$ cat src/rtl/wb_master_port_pkg.sv
// Shared definitions for the Wishbone pipelined single-beat initiator.
package wb_master_port_pkg;

  // CPU size codes, forwarded unchanged onto the bus select lines
  localparam logic [2:0] SEL_B  = 3'b000;
  localparam logic [2:0] SEL_H  = 3'b001;
  localparam logic [2:0] SEL_W  = 3'b010;
  localparam logic [2:0] SEL_BU = 3'b100;
  localparam logic [2:0] SEL_HU = 3'b101;

  // Response data reported for misaligned or timed-out accesses
  localparam logic [31:0] ERR_DATA = 32'hFFFF_FFFF;

  typedef enum logic [1:0] {
    ST_IDLE = 2'd0,
    ST_REQ  = 2'd1,
    ST_WAIT = 2'd2,
    ST_RSP  = 2'd3
  } state_e;

  // Half accesses need addr[0]==0, word accesses need addr[1:0]==0
  function automatic logic is_misaligned(input logic [2:0] size, input logic [1:0] addr_lo);
    logic mis;
    mis = 1'b0;
    if ((size == SEL_H) || (size == SEL_HU)) mis = addr_lo[0];
    else if (size == SEL_W)                  mis = |addr_lo;
    return mis;
  endfunction

endpackage

$ cat src/rtl/wb_master_port_if.sv
// CPU request/response and Wishbone bus signals of the initiator port.
interface wb_master_port_if;
  logic        i_req_valid;
  logic        o_req_ready;
  logic        i_req_we;
  logic [31:0] i_req_addr;
  logic [31:0] i_req_wdata;
  logic [2:0]  i_req_size;
  logic        o_rsp_valid;
  logic [31:0] o_rsp_data;
  logic        o_rsp_err;
  logic        o_wb_stb;
  logic        o_wb_we;
  logic [31:0] o_wb_addr;
  logic [31:0] o_wb_data;
  logic [2:0]  o_wb_sel;
  logic [31:0] i_wb_data;
  logic        i_wb_ack;
  logic        i_wb_stall;

  // Initiator (design) view
  modport master (
    input  i_req_valid, i_req_we, i_req_addr, i_req_wdata, i_req_size,
    input  i_wb_data, i_wb_ack, i_wb_stall,
    output o_req_ready, o_rsp_valid, o_rsp_data, o_rsp_err,
    output o_wb_stb, o_wb_we, o_wb_addr, o_wb_data, o_wb_sel
  );

  // CPU + bus environment view
  modport slave (
    output i_req_valid, i_req_we, i_req_addr, i_req_wdata, i_req_size,
    output i_wb_data, i_wb_ack, i_wb_stall,
    input  o_req_ready, o_rsp_valid, o_rsp_data, o_rsp_err,
    input  o_wb_stb, o_wb_we, o_wb_addr, o_wb_data, o_wb_sel
  );
endinterface

$ cat src/rtl/wb_master_port.sv
// Wishbone pipelined-mode initiator: one CPU load/store becomes exactly one
// single-beat bus transaction, with misalignment rejection and ack timeout.
module wb_master_port
  import wb_master_port_pkg::*;
#(
  parameter int unsigned TIMEOUT_CYCLES = 255,
  parameter bit          CHECK_ALIGN    = 1'b1
) (
  input  logic            i_clk,
  input  logic            i_reset,
  wb_master_port_if.master bus
);

  localparam int unsigned CNT_W = (TIMEOUT_CYCLES < 2) ? 1 : $clog2(TIMEOUT_CYCLES + 1);
  localparam logic [CNT_W-1:0] CNT_LAST =
    (TIMEOUT_CYCLES == 0) ? '0 : CNT_W'(TIMEOUT_CYCLES - 1);

  state_e            state_q, state_d;
  logic              stb_q, stb_d;
  logic              we_q, we_d;
  logic [31:0]       addr_q, addr_d;
  logic [31:0]       wdata_q, wdata_d;
  logic [2:0]        sel_q, sel_d;
  logic              rsp_valid_q, rsp_valid_d;
  logic [31:0]       rsp_data_q, rsp_data_d;
  logic              rsp_err_q, rsp_err_d;
  logic [CNT_W-1:0]  cnt_q, cnt_d;
  logic              timed_out;
  logic [CNT_W-1:0]  cnt_inc;

  assign bus.o_req_ready = (state_q == ST_IDLE);
  assign bus.o_wb_stb    = stb_q;
  assign bus.o_wb_we     = we_q;
  assign bus.o_wb_addr   = addr_q;
  assign bus.o_wb_data   = wdata_q;
  assign bus.o_wb_sel    = sel_q;
  assign bus.o_rsp_valid = rsp_valid_q;
  assign bus.o_rsp_data  = rsp_data_q;
  assign bus.o_rsp_err   = rsp_err_q;

  // Outstanding-cycle count: the current cycle is the last allowed one
  // when the count already equals TIMEOUT_CYCLES-1.
  assign timed_out = (TIMEOUT_CYCLES != 0) && (cnt_q == CNT_LAST);
  assign cnt_inc   = (&cnt_q) ? cnt_q : cnt_q + 1'b1;

  // Next-state, bus strobe, capture and response logic
  always_comb begin
    state_d     = state_q;
    stb_d       = stb_q;
    we_d        = we_q;
    addr_d      = addr_q;
    wdata_d     = wdata_q;
    sel_d       = sel_q;
    rsp_valid_d = 1'b0;
    rsp_data_d  = rsp_data_q;
    rsp_err_d   = rsp_err_q;
    cnt_d       = cnt_q;

    unique case (state_q)
      ST_IDLE: begin
        if (bus.i_req_valid) begin
          we_d    = bus.i_req_we;
          addr_d  = bus.i_req_addr;
          wdata_d = bus.i_req_wdata;
          sel_d   = bus.i_req_size;
          cnt_d   = '0;
          if (CHECK_ALIGN && is_misaligned(bus.i_req_size, bus.i_req_addr[1:0])) begin
            state_d     = ST_RSP;
            rsp_valid_d = 1'b1;
            rsp_err_d   = 1'b1;
            rsp_data_d  = ERR_DATA;
          end else begin
            state_d = ST_REQ;
            stb_d   = 1'b1;
          end
        end
      end
      ST_REQ: begin
        cnt_d = cnt_inc;
        // An ack while stalled is a slave protocol error and is ignored.
        if (!bus.i_wb_stall && bus.i_wb_ack) begin
          state_d     = ST_RSP;
          stb_d       = 1'b0;
          rsp_valid_d = 1'b1;
          rsp_err_d   = 1'b0;
          rsp_data_d  = bus.i_wb_data;
        end else if (timed_out) begin
          state_d     = ST_RSP;
          stb_d       = 1'b0;
          rsp_valid_d = 1'b1;
          rsp_err_d   = 1'b1;
          rsp_data_d  = ERR_DATA;
        end else if (!bus.i_wb_stall) begin
          state_d = ST_WAIT;
          stb_d   = 1'b0;
        end
      end
      ST_WAIT: begin
        cnt_d = cnt_inc;
        if (bus.i_wb_ack) begin
          state_d     = ST_RSP;
          rsp_valid_d = 1'b1;
          rsp_err_d   = 1'b0;
          rsp_data_d  = bus.i_wb_data;
        end else if (timed_out) begin
          state_d     = ST_RSP;
          rsp_valid_d = 1'b1;
          rsp_err_d   = 1'b1;
          rsp_data_d  = ERR_DATA;
        end
      end
      ST_RSP: begin
        state_d = ST_IDLE;
      end
      default: begin
        state_d = ST_IDLE;
        stb_d   = 1'b0;
      end
    endcase
  end

  // State and output registers, cleared immediately by reset
  always_ff @(posedge i_clk or negedge i_reset) begin
    if (!i_reset) begin
      state_q     <= ST_IDLE;
      stb_q       <= 1'b0;
      we_q        <= 1'b0;
      addr_q      <= '0;
      wdata_q     <= '0;
      sel_q       <= '0;
      rsp_valid_q <= 1'b0;
      rsp_data_q  <= '0;
      rsp_err_q   <= 1'b0;
      cnt_q       <= '0;
    end else begin
      state_q     <= state_d;
      stb_q       <= stb_d;
      we_q        <= we_d;
      addr_q      <= addr_d;
      wdata_q     <= wdata_d;
      sel_q       <= sel_d;
      rsp_valid_q <= rsp_valid_d;
      rsp_data_q  <= rsp_data_d;
      rsp_err_q   <= rsp_err_d;
      cnt_q       <= cnt_d;
    end
  end

endmodule

$ cat src/flat_wrapper.sv
// flat-port wrapper written by rule: the top's interface ports become plain ports
module wb_master_port_flat import wb_master_port_pkg::*;
#(
  parameter int unsigned TIMEOUT_CYCLES = 255,
  parameter bit          CHECK_ALIGN    = 1'b1
)
  (i_clk, i_reset, bus_i_req_valid, bus_i_req_we, bus_i_req_addr, bus_i_req_wdata, bus_i_req_size, bus_i_wb_data, bus_i_wb_ack, bus_i_wb_stall, bus_o_req_ready, bus_o_rsp_valid, bus_o_rsp_data, bus_o_rsp_err, bus_o_wb_stb, bus_o_wb_we, bus_o_wb_addr, bus_o_wb_data, bus_o_wb_sel);
  wb_master_port_if bus_i ();
  input  logic i_clk;
  input  logic i_reset;
  input wire logic [$bits(bus_i.i_req_valid)-1:0] bus_i_req_valid;
  input wire logic [$bits(bus_i.i_req_we)-1:0] bus_i_req_we;
  input wire logic [$bits(bus_i.i_req_addr)-1:0] bus_i_req_addr;
  input wire logic [$bits(bus_i.i_req_wdata)-1:0] bus_i_req_wdata;
  input wire logic [$bits(bus_i.i_req_size)-1:0] bus_i_req_size;
  input wire logic [$bits(bus_i.i_wb_data)-1:0] bus_i_wb_data;
  input wire logic [$bits(bus_i.i_wb_ack)-1:0] bus_i_wb_ack;
  input wire logic [$bits(bus_i.i_wb_stall)-1:0] bus_i_wb_stall;
  output wire logic [$bits(bus_i.o_req_ready)-1:0] bus_o_req_ready;
  output wire logic [$bits(bus_i.o_rsp_valid)-1:0] bus_o_rsp_valid;
  output wire logic [$bits(bus_i.o_rsp_data)-1:0] bus_o_rsp_data;
  output wire logic [$bits(bus_i.o_rsp_err)-1:0] bus_o_rsp_err;
  output wire logic [$bits(bus_i.o_wb_stb)-1:0] bus_o_wb_stb;
  output wire logic [$bits(bus_i.o_wb_we)-1:0] bus_o_wb_we;
  output wire logic [$bits(bus_i.o_wb_addr)-1:0] bus_o_wb_addr;
  output wire logic [$bits(bus_i.o_wb_data)-1:0] bus_o_wb_data;
  output wire logic [$bits(bus_i.o_wb_sel)-1:0] bus_o_wb_sel;
  assign bus_i.i_req_valid = bus_i_req_valid;
  assign bus_i.i_req_we = bus_i_req_we;
  assign bus_i.i_req_addr = bus_i_req_addr;
  assign bus_i.i_req_wdata = bus_i_req_wdata;
  assign bus_i.i_req_size = bus_i_req_size;
  assign bus_i.i_wb_data = bus_i_wb_data;
  assign bus_i.i_wb_ack = bus_i_wb_ack;
  assign bus_i.i_wb_stall = bus_i_wb_stall;
  assign bus_o_req_ready = bus_i.o_req_ready;
  assign bus_o_rsp_valid = bus_i.o_rsp_valid;
  assign bus_o_rsp_data = bus_i.o_rsp_data;
  assign bus_o_rsp_err = bus_i.o_rsp_err;
  assign bus_o_wb_stb = bus_i.o_wb_stb;
  assign bus_o_wb_we = bus_i.o_wb_we;
  assign bus_o_wb_addr = bus_i.o_wb_addr;
  assign bus_o_wb_data = bus_i.o_wb_data;
  assign bus_o_wb_sel = bus_i.o_wb_sel;
  wb_master_port #(.TIMEOUT_CYCLES(TIMEOUT_CYCLES), .CHECK_ALIGN(CHECK_ALIGN)) u_core (.i_clk(i_clk), .i_reset(i_reset), .bus(bus_i));
endmodule
$ cat config.mk
export PLATFORM = ihp-sg13g2
export DESIGN_NAME = wb_master_port_flat
export DESIGN_NICKNAME = d
export VERILOG_FILES = /design/src/rtl/wb_master_port_pkg.sv /design/src/rtl/wb_master_port_if.sv /design/src/rtl/wb_master_port.sv /design/src/flat_wrapper.sv
export SDC_FILE = /design/constraint.sdc
export NUM_CORES = 1
export LEC_CHECK = 0
export BUFFER_PORTS_ARGS = -buffer_cell sg13g2_buf_2
export CORE_MARGIN = 24
export CORE_UTILIZATION = 51
export CTS_CLUSTER_DIAMETER = 30
export DETAILED_ROUTE_END_ITERATION = 12
export PLACE_DENSITY_LB_ADDON = 0.05
export SYNTH_ARGS = -nofsm -noshare
export SYNTH_HDL_FRONTEND = slang
export SYNTH_SLANG_ARGS = --single-unit
$ cat constraint.sdc
create_clock -name i_clk -period 1.45 [get_ports i_clk]
set_input_delay 0.29 -clock i_clk [delete_from_list [all_inputs] [get_ports i_clk]]
set_output_delay 0.29 -clock i_clk [all_outputs]
set_load 0.02 [all_outputs]
==> impl_metrics.tcl, run 1 <==
set metrics [dict create \
    start_kind "register" \
    synthMuxAreaShare 0.128 \
    ant_nets 0 \
    synth.top_cells.by_area "dfrbpq_1 56%, mux2_1 13%, a221oi_1 10%" \
    slew_headroom 0.885 \
    h-tree-depth 5 \
    yosysTopAreaCellShare 0.559 \
    synth-xor-area-share 0.00440 \
    gr-total-overflow 0 \
    ys.flop_type "dfrbpq_1" \
    holdBufCountCts 0 \
    final_hold_viol_count 0 \
    critPathCaptureType "register" \
    placed_area_um2 11900 \
    synthCells 462 \
    metal4_length_um 607 \
    route.detailed.drc 0 \
    place_inst 709 \
    worstSetupStartpoint "u_core.cnt_q[3]" \
    synthSimpleGateAreaFrac 0.0730 \
    grt_pass1_vias 5029 \
    fin_crit_ns 1.36 \
    synth_most_common_cell "dfrbpq_1" \
    fin_crit_sh 0.938 \
    areaGrowthSynthToFinish_pct 35.8 \
    worstSetupPathType "reg -> reg" \
    leakage_nw 464 \
    rsz0062_at_grt "false" \
    final_core_util 0.710 \
    max_stage_delay_ns 0.23 \
    die_w_um 187 \
    critical_path.slowest_cell "dfrbpq_1" \
    fill_cells 836 \
    clock_path_buffers 3 \
    syn_avg_cell_area_um2 21.4 \
    stdcell_count 773 \
    ir_worst_vdd_mv 19.3 \
    nNetsFinal 865 \
    max_freq_mhz 736 \
    yosysSeqAreaShare 0.559 \
    setup_viol 0 \
    worst_slew_pin_slew_ns 0.288 \
    numCtsBuffers 49 \
    cp.buffers_inverters 2 \
    status "finished with violations" \
    worstPathArrival_ns 1.56 \
    synth_compound_gate_area_share 0.146 \
    min_path_type "in -> reg" \
    hold_start "bus_i_req_wdata[8]" \
    syn_nets 567 \
    synth_warnings 1 \
    hpwl_mm 18.8 \
    die_area_um2 35100 \
    power.density_nw_per_um2 1280 \
    netlist_area_um2 9900 \
    design_power_total_mw 17.2 \
    violations "fanout limit" \
    first_iter_violations 328 \
    cp.required_ns 1.65 \
    cp_common_cell "buf_2" \
    firstDrtPassIters 4 \
    yosys-top-cells-count "113 x dfrbpq_1, 70 x mux2_1, 68 x a221oi_1" \
    tap_cells 0 \
    core_um2 18900 \
    port_buffers 208 \
    insertion_delay_ns 0.36 \
    cts_resized 0 \
    crit_family "simple AND/OR/NAND/NOR gates" \
    viasPerCell 5.91 \
    crit_fanout 8 \
    drv_slew 0 \
    ys_seq_elements 113 \
    cts-root-buf "buf_8" \
    wire_per_inst_um 30.9 \
    finalWirelength_mm 23.9 \
    place.gp.congestion 0.554 \
    clkSinkCount 113 \
    grt_max_degree 17 \
    synth_comb_area_leader "compound AO/OA/AOI/OAI gates" \
    layout-drive-gt1-share 0.397 \
    metal2_length_mm 12.8 \
    grt_pass1_wl_mm 36.6 \
    cts_tree "built" \
    clk_pin_slew_ns 0.02 \
    boundaryPins 209 \
    rows 36 \
    cts_setup_buffers 0 \
    vias 4566 \
    die_h_um 187 \
    wl_metal3_mm 10.5 \
    worstPathCellList "nand4_1 > nor4_2 > buf_2 > buf_2 > nor2_2 > a221oi_1" \
    start_util 0.523 \
    fin_area_um2 13400 \
    reg2reg_from "u_core.cnt_q[3]" \
    num_antenna_cells 0 \
    synthDistinctLibCells 28 \
    tns_ns 0 \
    drv_fanout 1 \
    grt_use_total 0.0911 \
    clock_skew_ns 0.00883 \
    antenna_found_initial 0 \
    yosysTopAreaCell "dfrbpq_1" \
    drv_cap 0 \
]
-- power breakdown --
group          switching (mW)  internal [mW]
Combinational            2.97           2.53
Clock                    1.27           3.29
Sequential              0.665           6.45
-- placed cells by master (no fill, tap or decap), types with 3 or more instances in the layout --
cell	netlist	routed
nor2_1	16	16
nand3_1	3	3
buf_2	8	222
buf_16	3	16
nand2_1	9	9
buf_8	9	40
dfrbpq_1	113	113
nor3_1	6	6
nand2b_1	3	3
nor2_2	26	26
a21oi_1	39	39
buf_1	12	60
o21ai_1	6	6
inv_1	40	55
xnor2_1	3	3
a22oi_1	3	3
a221oi_1	68	68
mux2_1	70	70
-- routing by layer --
metal / share of wire / up-vias / track usage
Metal2: 0.53 / 2077 / 0.233
Metal4: 0.025 / 0 / 0.000746
Metal3: 0.44 / 108 / 0.141
Metal1: - / 2381 / -
Metal5: 0 / - / 0
-- per-stage QoR --
step | hold slack, ns | setup WS [ns]
after floorplan | 0.275 | 0.296
final | 0.114 | 0.0905
after global routing | 0.0605 | 0.00319
after CTS | 0.0978 | 0.128
after global placement | 0.296 | 0.142
after detailed placement | 0.299 | 0.102
-- state kept, by name, summed over array words and instances (netlist names) --
register / count
u_core.bus.o_rsp_data: 32
u_core.bus.o_rsp_err: 1
u_core.bus.o_rsp_valid: 1
u_core.bus.o_wb_addr: 32
u_core.bus.o_wb_data: 32
u_core.bus.o_wb_sel: 3
u_core.bus.o_wb_stb: 1
u_core.bus.o_wb_we: 1
u_core.cnt_q: 8
u_core.state_q: 2
-- logic make-up (layout without fill, tap and decap cells) --
family | Yosys count | count (layout)
muxes | 70 | 70
and+or+nand+nor | 76 | 76
DFF | 113 | 113
xor gates and xnor gates | 3 | 3
buffers and inverters | 83 | 394
AOI/OAI and AO/OA | 117 | 117
-- final timing paths --
path | cells past startpoint | end | slack [ns]
worst max register to register | 6 | u_core.bus.o_rsp_data[7] | 0.09
worst max-delay path | 6 | u_core.bus.o_rsp_data[7] | 0.09
worst min register to register | 2 | u_core.cnt_q[5] | 0.30
worst min-delay path | 2 | u_core.bus.o_wb_data[8] | 0.11
min in group asynchronous | 1 | u_core.bus.o_wb_data[25] | 0.18
max in group asynchronous | 4 | u_core.bus.o_wb_data[2] | 0.77
-- final cells by class --
type	instances	area [um^2]	share of cell area
inverter	40	218	0.0162
timing repair buffer	290	2630	0.196
clock inverter	15	81.6	0.00607
clock buffer	49	1500	0.112
sequential	113	5540	0.412
multi-input combinational	266	3480	0.259
Note: power is estimated with default switching activity, not from simulation.
==> run 2, diff against run 1 <==
--- a/config.mk
+++ b/config.mk
@@ -5,7 +5,7 @@
 export SDC_FILE = /design/constraint.sdc
 export NUM_CORES = 1
 export LEC_CHECK = 0
-export BUFFER_PORTS_ARGS = -buffer_cell sg13g2_buf_2
+export BUFFER_PORTS_ARGS = -buffer_cell sg13g2_buf_4
 export CORE_MARGIN = 24
 export CORE_UTILIZATION = 51
 export CTS_CLUSTER_DIAMETER = 30
==> impl_metrics.tcl, run 2 (same netlist as run 1, synthesis figures left out) <==
set metrics [dict create \
    boundaryPins 209 \
    numCtsBuffers 49 \
    worst_slew_pin_slew_ns 0.275 \
    rows 36 \
    tns_ns 0 \
    viasPerCell 6.03 \
    place.gp.congestion 0.555 \
    rsz0062_at_grt "false" \
    ir_worst_vdd_mv 25.9 \
    layout_commonest_cell "buf_4" \
    min_path_type "in -> reg" \
    tap_cells 0 \
    die_area_um2 35100 \
    worst_hold_slack_ns 0.123 \
    antenna_found_initial 0 \
    critPathCaptureType "register" \
    grt_use_total 0.0919 \
    status "finished with violations" \
    clk_pin_slew_ns 0.02 \
    areaGrowthSynthToFinish_pct 46.9 \
    clock_path_buffers 3 \
    port_buffers 208 \
    cp.buffers_inverters 2 \
    power.density_nw_per_um2 1220 \
    route.detailed.drc 0 \
    cts_tree "built" \
    firstDrtPassIters 4 \
    final_hold_viol_count 0 \
    crit_fanout 8 \
    start_kind "register" \
    crit_family "simple AND/OR/NAND/NOR gates" \
    violations "fanout limit" \
    h-tree-depth 5 \
    critical_path.slowest_cell "nor4_2" \
    leakage_nw 436 \
    num_antenna_cells 0 \
    cts_setup_buffers 0 \
    hpwl_mm 19.4 \
    layout-drive-gt1-share 0.389 \
    drv_fanout 1 \
    nNetsFinal 865 \
    wire_per_inst_um 31.3 \
    ant_nets 0 \
    start_util 0.523 \
    grt_max_degree 17 \
    worstSetupPathType "reg -> reg" \
    core_um2 18900 \
    slew_headroom 0.890 \
    final_cell_mix "211 x buf_4, 113 x dfrbpq_1, 70 x mux2_1" \
    fill_cells 706 \
    max_freq_mhz 757 \
    grt_pass1_wl_mm 36.5 \
    design_power_total_mw 17.8 \
    worstPathCellList "nand4_1 > nor4_2 > buf_4 > buf_8 > nor2_1 > a221oi_1" \
    clkSinkCount 113 \
    vias 4663 \
    setup_viol 0 \
    die_h_um 187 \
    die_w_um 187 \
    fin_crit_ns 1.32 \
    max_stage_delay_ns 0.26 \
    grt_pass1_vias 4866 \
    cp.required_ns 1.66 \
    gr-total-overflow 0 \
    finalWirelength_mm 24.2 \
    drv_slew 0 \
    insertion_delay_ns 0.36 \
    fin_crit_sh 0.912 \
    first_iter_violations 312 \
    worstPathArrival_ns 1.53 \
    drv_cap 0 \
    clock_skew_ns 0.00435 \
    cts-root-buf "buf_8" \
]
## run 2: worst reg2reg max path, delay by kind of cell, from the launching register on
kind,cells,stage delay (ns)
AND/OR/NAND/NOR,3,0.52
AO/OA/AOI/OAI,1,0.14
flip-flops,1,0.22
buffers and inverters,2,0.30
## run 2: final cells by class
| cell class | instances | area, um^2 | area share |
|---|---|---|---|
| clock inverters | 15 | 81.6 | 0.00562 |
| multi-input cells | 266 | 3480 | 0.240 |
| inverters | 40 | 218 | 0.0150 |
| repair buffers | 290 | 3720 | 0.256 |
| clock buffers | 49 | 1500 | 0.103 |
| flip-flops and latches | 113 | 5540 | 0.381 |
## run 2: through the flow
step / instances / worst slack, ns / instance area, um^2 / util
6_report: 773 / 0.128 / 14500 / 0.767
5_1_grt: 773 / 0.00975 / 14500 / 0.767
4_1_cts: 773 / 0.117 / 14500 / 0.767
3_5_place_dp: 709 / 0.0132 / 12900 / 0.683
3_3_place_gp: 709 / 0.127 / 12900 / 0.683
2_1_floorplan: 462 / 0.296 / 9900 / -
## run 2: what timing repair did
| action | 4_1_cts | 5_1_grt |
|---|---|---|
| resized for setup | 0 | 1 |
| endpoints found under the setup margin | 0 | 4 |
| hold buffers | 0 | 0 |
| hold endpoints to repair | 0 | 0 |
## run 2: power breakdown
part	switching (mW)	internal (mW)	total [mW]
Combinational	2.93	3.10	6.03
Sequential	0.717	6.45	7.16
Clock	1.28	3.29	4.57
Total	4.93	12.8	17.8
## run 2: metal layers
layer | part of all wire | wire, um | global-route usage | vias up
Metal5 | 0 | 0 | 0 | -
Metal4 | 0.029 | 710 | 0.00112 | 0
Metal3 | 0.43 | 10500 | 0.140 | 121
Metal2 | 0.54 | 13000 | 0.237 | 2151
Metal1 | - | - | - | 2391
## run 2: worst paths after layout
path,start,end,slack [ns],depth (start not counted)
max reg2reg,u_core.cnt_q[3],u_core.bus.o_rsp_data[31],0.13,6
max,u_core.cnt_q[3],u_core.bus.o_rsp_data[31],0.13,6
max in group asynchronous,i_reset,u_core.bus.o_rsp_data[18],0.86,3
min reg2reg,u_core.bus.o_wb_stb,u_core.bus.o_wb_stb,0.31,1
min,bus_i_req_wdata[16],u_core.bus.o_wb_data[16],0.12,2
min in group asynchronous,i_reset,u_core.bus.o_wb_data[19],0.13,1
==> run 3, diff against run 2 <==
--- a/config.mk
+++ b/config.mk
@@ -7,7 +7,7 @@
 export LEC_CHECK = 0
 export BUFFER_PORTS_ARGS = -buffer_cell sg13g2_buf_4
 export CORE_MARGIN = 24
-export CORE_UTILIZATION = 51
+export CORE_UTILIZATION = 55
 export CTS_CLUSTER_DIAMETER = 30
 export DETAILED_ROUTE_END_ITERATION = 12
 export PLACE_DENSITY_LB_ADDON = 0.05
==> constraint.sdc (replaced) <==
create_clock -name i_clk -period 1.7 [get_ports i_clk]
set_input_delay 0.34 -clock i_clk [delete_from_list [all_inputs] [get_ports i_clk]]
set_output_delay 0.34 -clock i_clk [all_outputs]
set_load 0.02 [all_outputs]
==> impl_metrics.tcl, run 3 (same netlist as run 1, synthesis figures left out) <==
set metrics [dict create \
    power.density_nw_per_um2 983 \
    viasPerCell 6.13 \
    multi_input_area_um2 3480 \
    reg2reg_from "u_core.state_q[1]" \
    cp.required_ns 2.01 \
    start_kind "register" \
    worst_slack_ns 0.163 \
    worstSetupPathType "reg -> reg" \
    worst_slew_pin_slew_ns 0.388 \
    crit_fanout 8 \
    worst_r2r_endpoint "u_core.bus.o_wb_data[26]" \
    place_inst 710 \
    fill_cells 635 \
    worstPathCellList "buf_1 > nor2_1 > and2_1 > buf_8 > buf_4 > buf_1 > mux2_1" \
    cp_common_cell "buf_1" \
    fin_crit_sh 0.904 \
    placed_area_um2 13000 \
    register_area_um2 5540 \
    nNetsFinal 866 \
    gr-total-overflow 0 \
    leakage_nw 341 \
    ant_nets 0 \
    die_area_um2 33200 \
    place.gp.congestion 0.557 \
    cp-endpoint "u_core.bus.o_wb_data[26]" \
    num_antenna_cells 0 \
    final_hold_viol_count 0 \
    tap_cells 0 \
    grt_use_total 0.102 \
    crit_cells 7 \
    max_stage_delay_ns 0.29 \
    rows 34 \
    grt_max_degree 17 \
    areaGrowthSynthToFinish_pct 40.5 \
    port_buffers 208 \
    cts-root-buf "buf_4" \
    slew_headroom 0.845 \
    numCtsBuffers 49 \
    vias 4741 \
    grt_pass1_vias 4958 \
    layout_commonest_cell "buf_4" \
    tns_ns 0 \
    r2r.worst_path.cells 7 \
    hpwl_mm 20.0 \
    clock_skew_ns 0.0136 \
    clk_pin_slew_ns 0.04 \
    critPathCaptureType "register" \
    final_cell_mix "244 x buf_4, 113 x dfrbpq_1, 70 x mux2_1" \
    clkSinkCount 113 \
    die_h_um 182 \
    layout-drive-gt1-share 0.395 \
    insertion_delay_ns 0.42 \
    firstDrtPassIters 5 \
    cp.buffers_inverters 4 \
    cts_tree "built" \
    stdcell_count 774 \
    core_um2 17200 \
    worstPathArrival_ns 1.84 \
    final_core_util 0.808 \
    drv_fanout 1 \
    first_iter_violations 336 \
    cts_resized 0 \
    antenna_found_initial 0 \
    dp_worst_setup_slack_ns 0.166 \
    max_freq_mhz 651 \
    route.detailed.drc 0 \
    worstSetupStartpoint "u_core.state_q[1]" \
    boundaryPins 209 \
    worst_hold_slack_ns 0.104 \
    clock_path_buffers 3 \
    status "finished with violations" \
    critical_path.slowest_cell "and2_1" \
    finalWirelength_mm 25.3 \
    h-tree-depth 5 \
    rsz0062_at_grt "false" \
    fin_area_um2 13900 \
    design_power_total_mw 13.7 \
    holdBufCountCts 0 \
    min_path_type "in -> reg" \
    setup_viol 0 \
    ir_worst_vdd_mv 8.44 \
    drv_cap 0 \
    fin_crit_ns 1.54 \
    drv_slew 0 \
    grt_pass1_wl_mm 37.7 \
    violations "fanout limit" \
    start_util 0.575 \
    wire_per_inst_um 32.7 \
    die_w_um 182 \
    cts_setup_buffers 0 \
    crit_family "buffers and inverters" \
    reg2reg_slack_ns 0.16 \
]
==> run 3: cell types whose count changed in the layout (fill, tap and decap cells not counted), sizes merged <==
cell and delta:
buf +1
==> run 3: worst min path at each step <==
stage,start,to,slack [ns],depth (start not counted)
after CTS,bus_i_req_addr[2],u_core.bus.o_wb_addr[2],0.09,2
final,bus_i_req_addr[20],u_core.bus.o_wb_addr[20],0.10,2
after global placement,u_core.cnt_q[5],u_core.cnt_q[5],0.29,2
after global routing,bus_i_req_addr[24],u_core.bus.o_wb_addr[24],0.05,2
after detailed placement,u_core.bus.o_wb_stb,u_core.bus.o_wb_stb,0.31,1
after floorplan,u_core.cnt_q[5],u_core.cnt_q[5],0.28,2
==> run 3: area by class of cell <==
cell class              count  share of cell area
clock buffers              49              0.0616
repair buffers            291               0.269
multi-input cells         266               0.250
flip-flops and latches    113               0.398
inverters                  40              0.0157
clock inverters            15             0.00587
==> run 3: layer usage <==
layer   wire, um  GRT usage
Metal2     13800      0.269
Metal4       875    0.00188
Metal3     10700      0.149
Metal5         0          0
==> run 3: power by group <==
group,switching [mW],internal (mW)
Sequential,0.612,5.49
Clock,0.849,1.42
Combinational,2.63,2.67
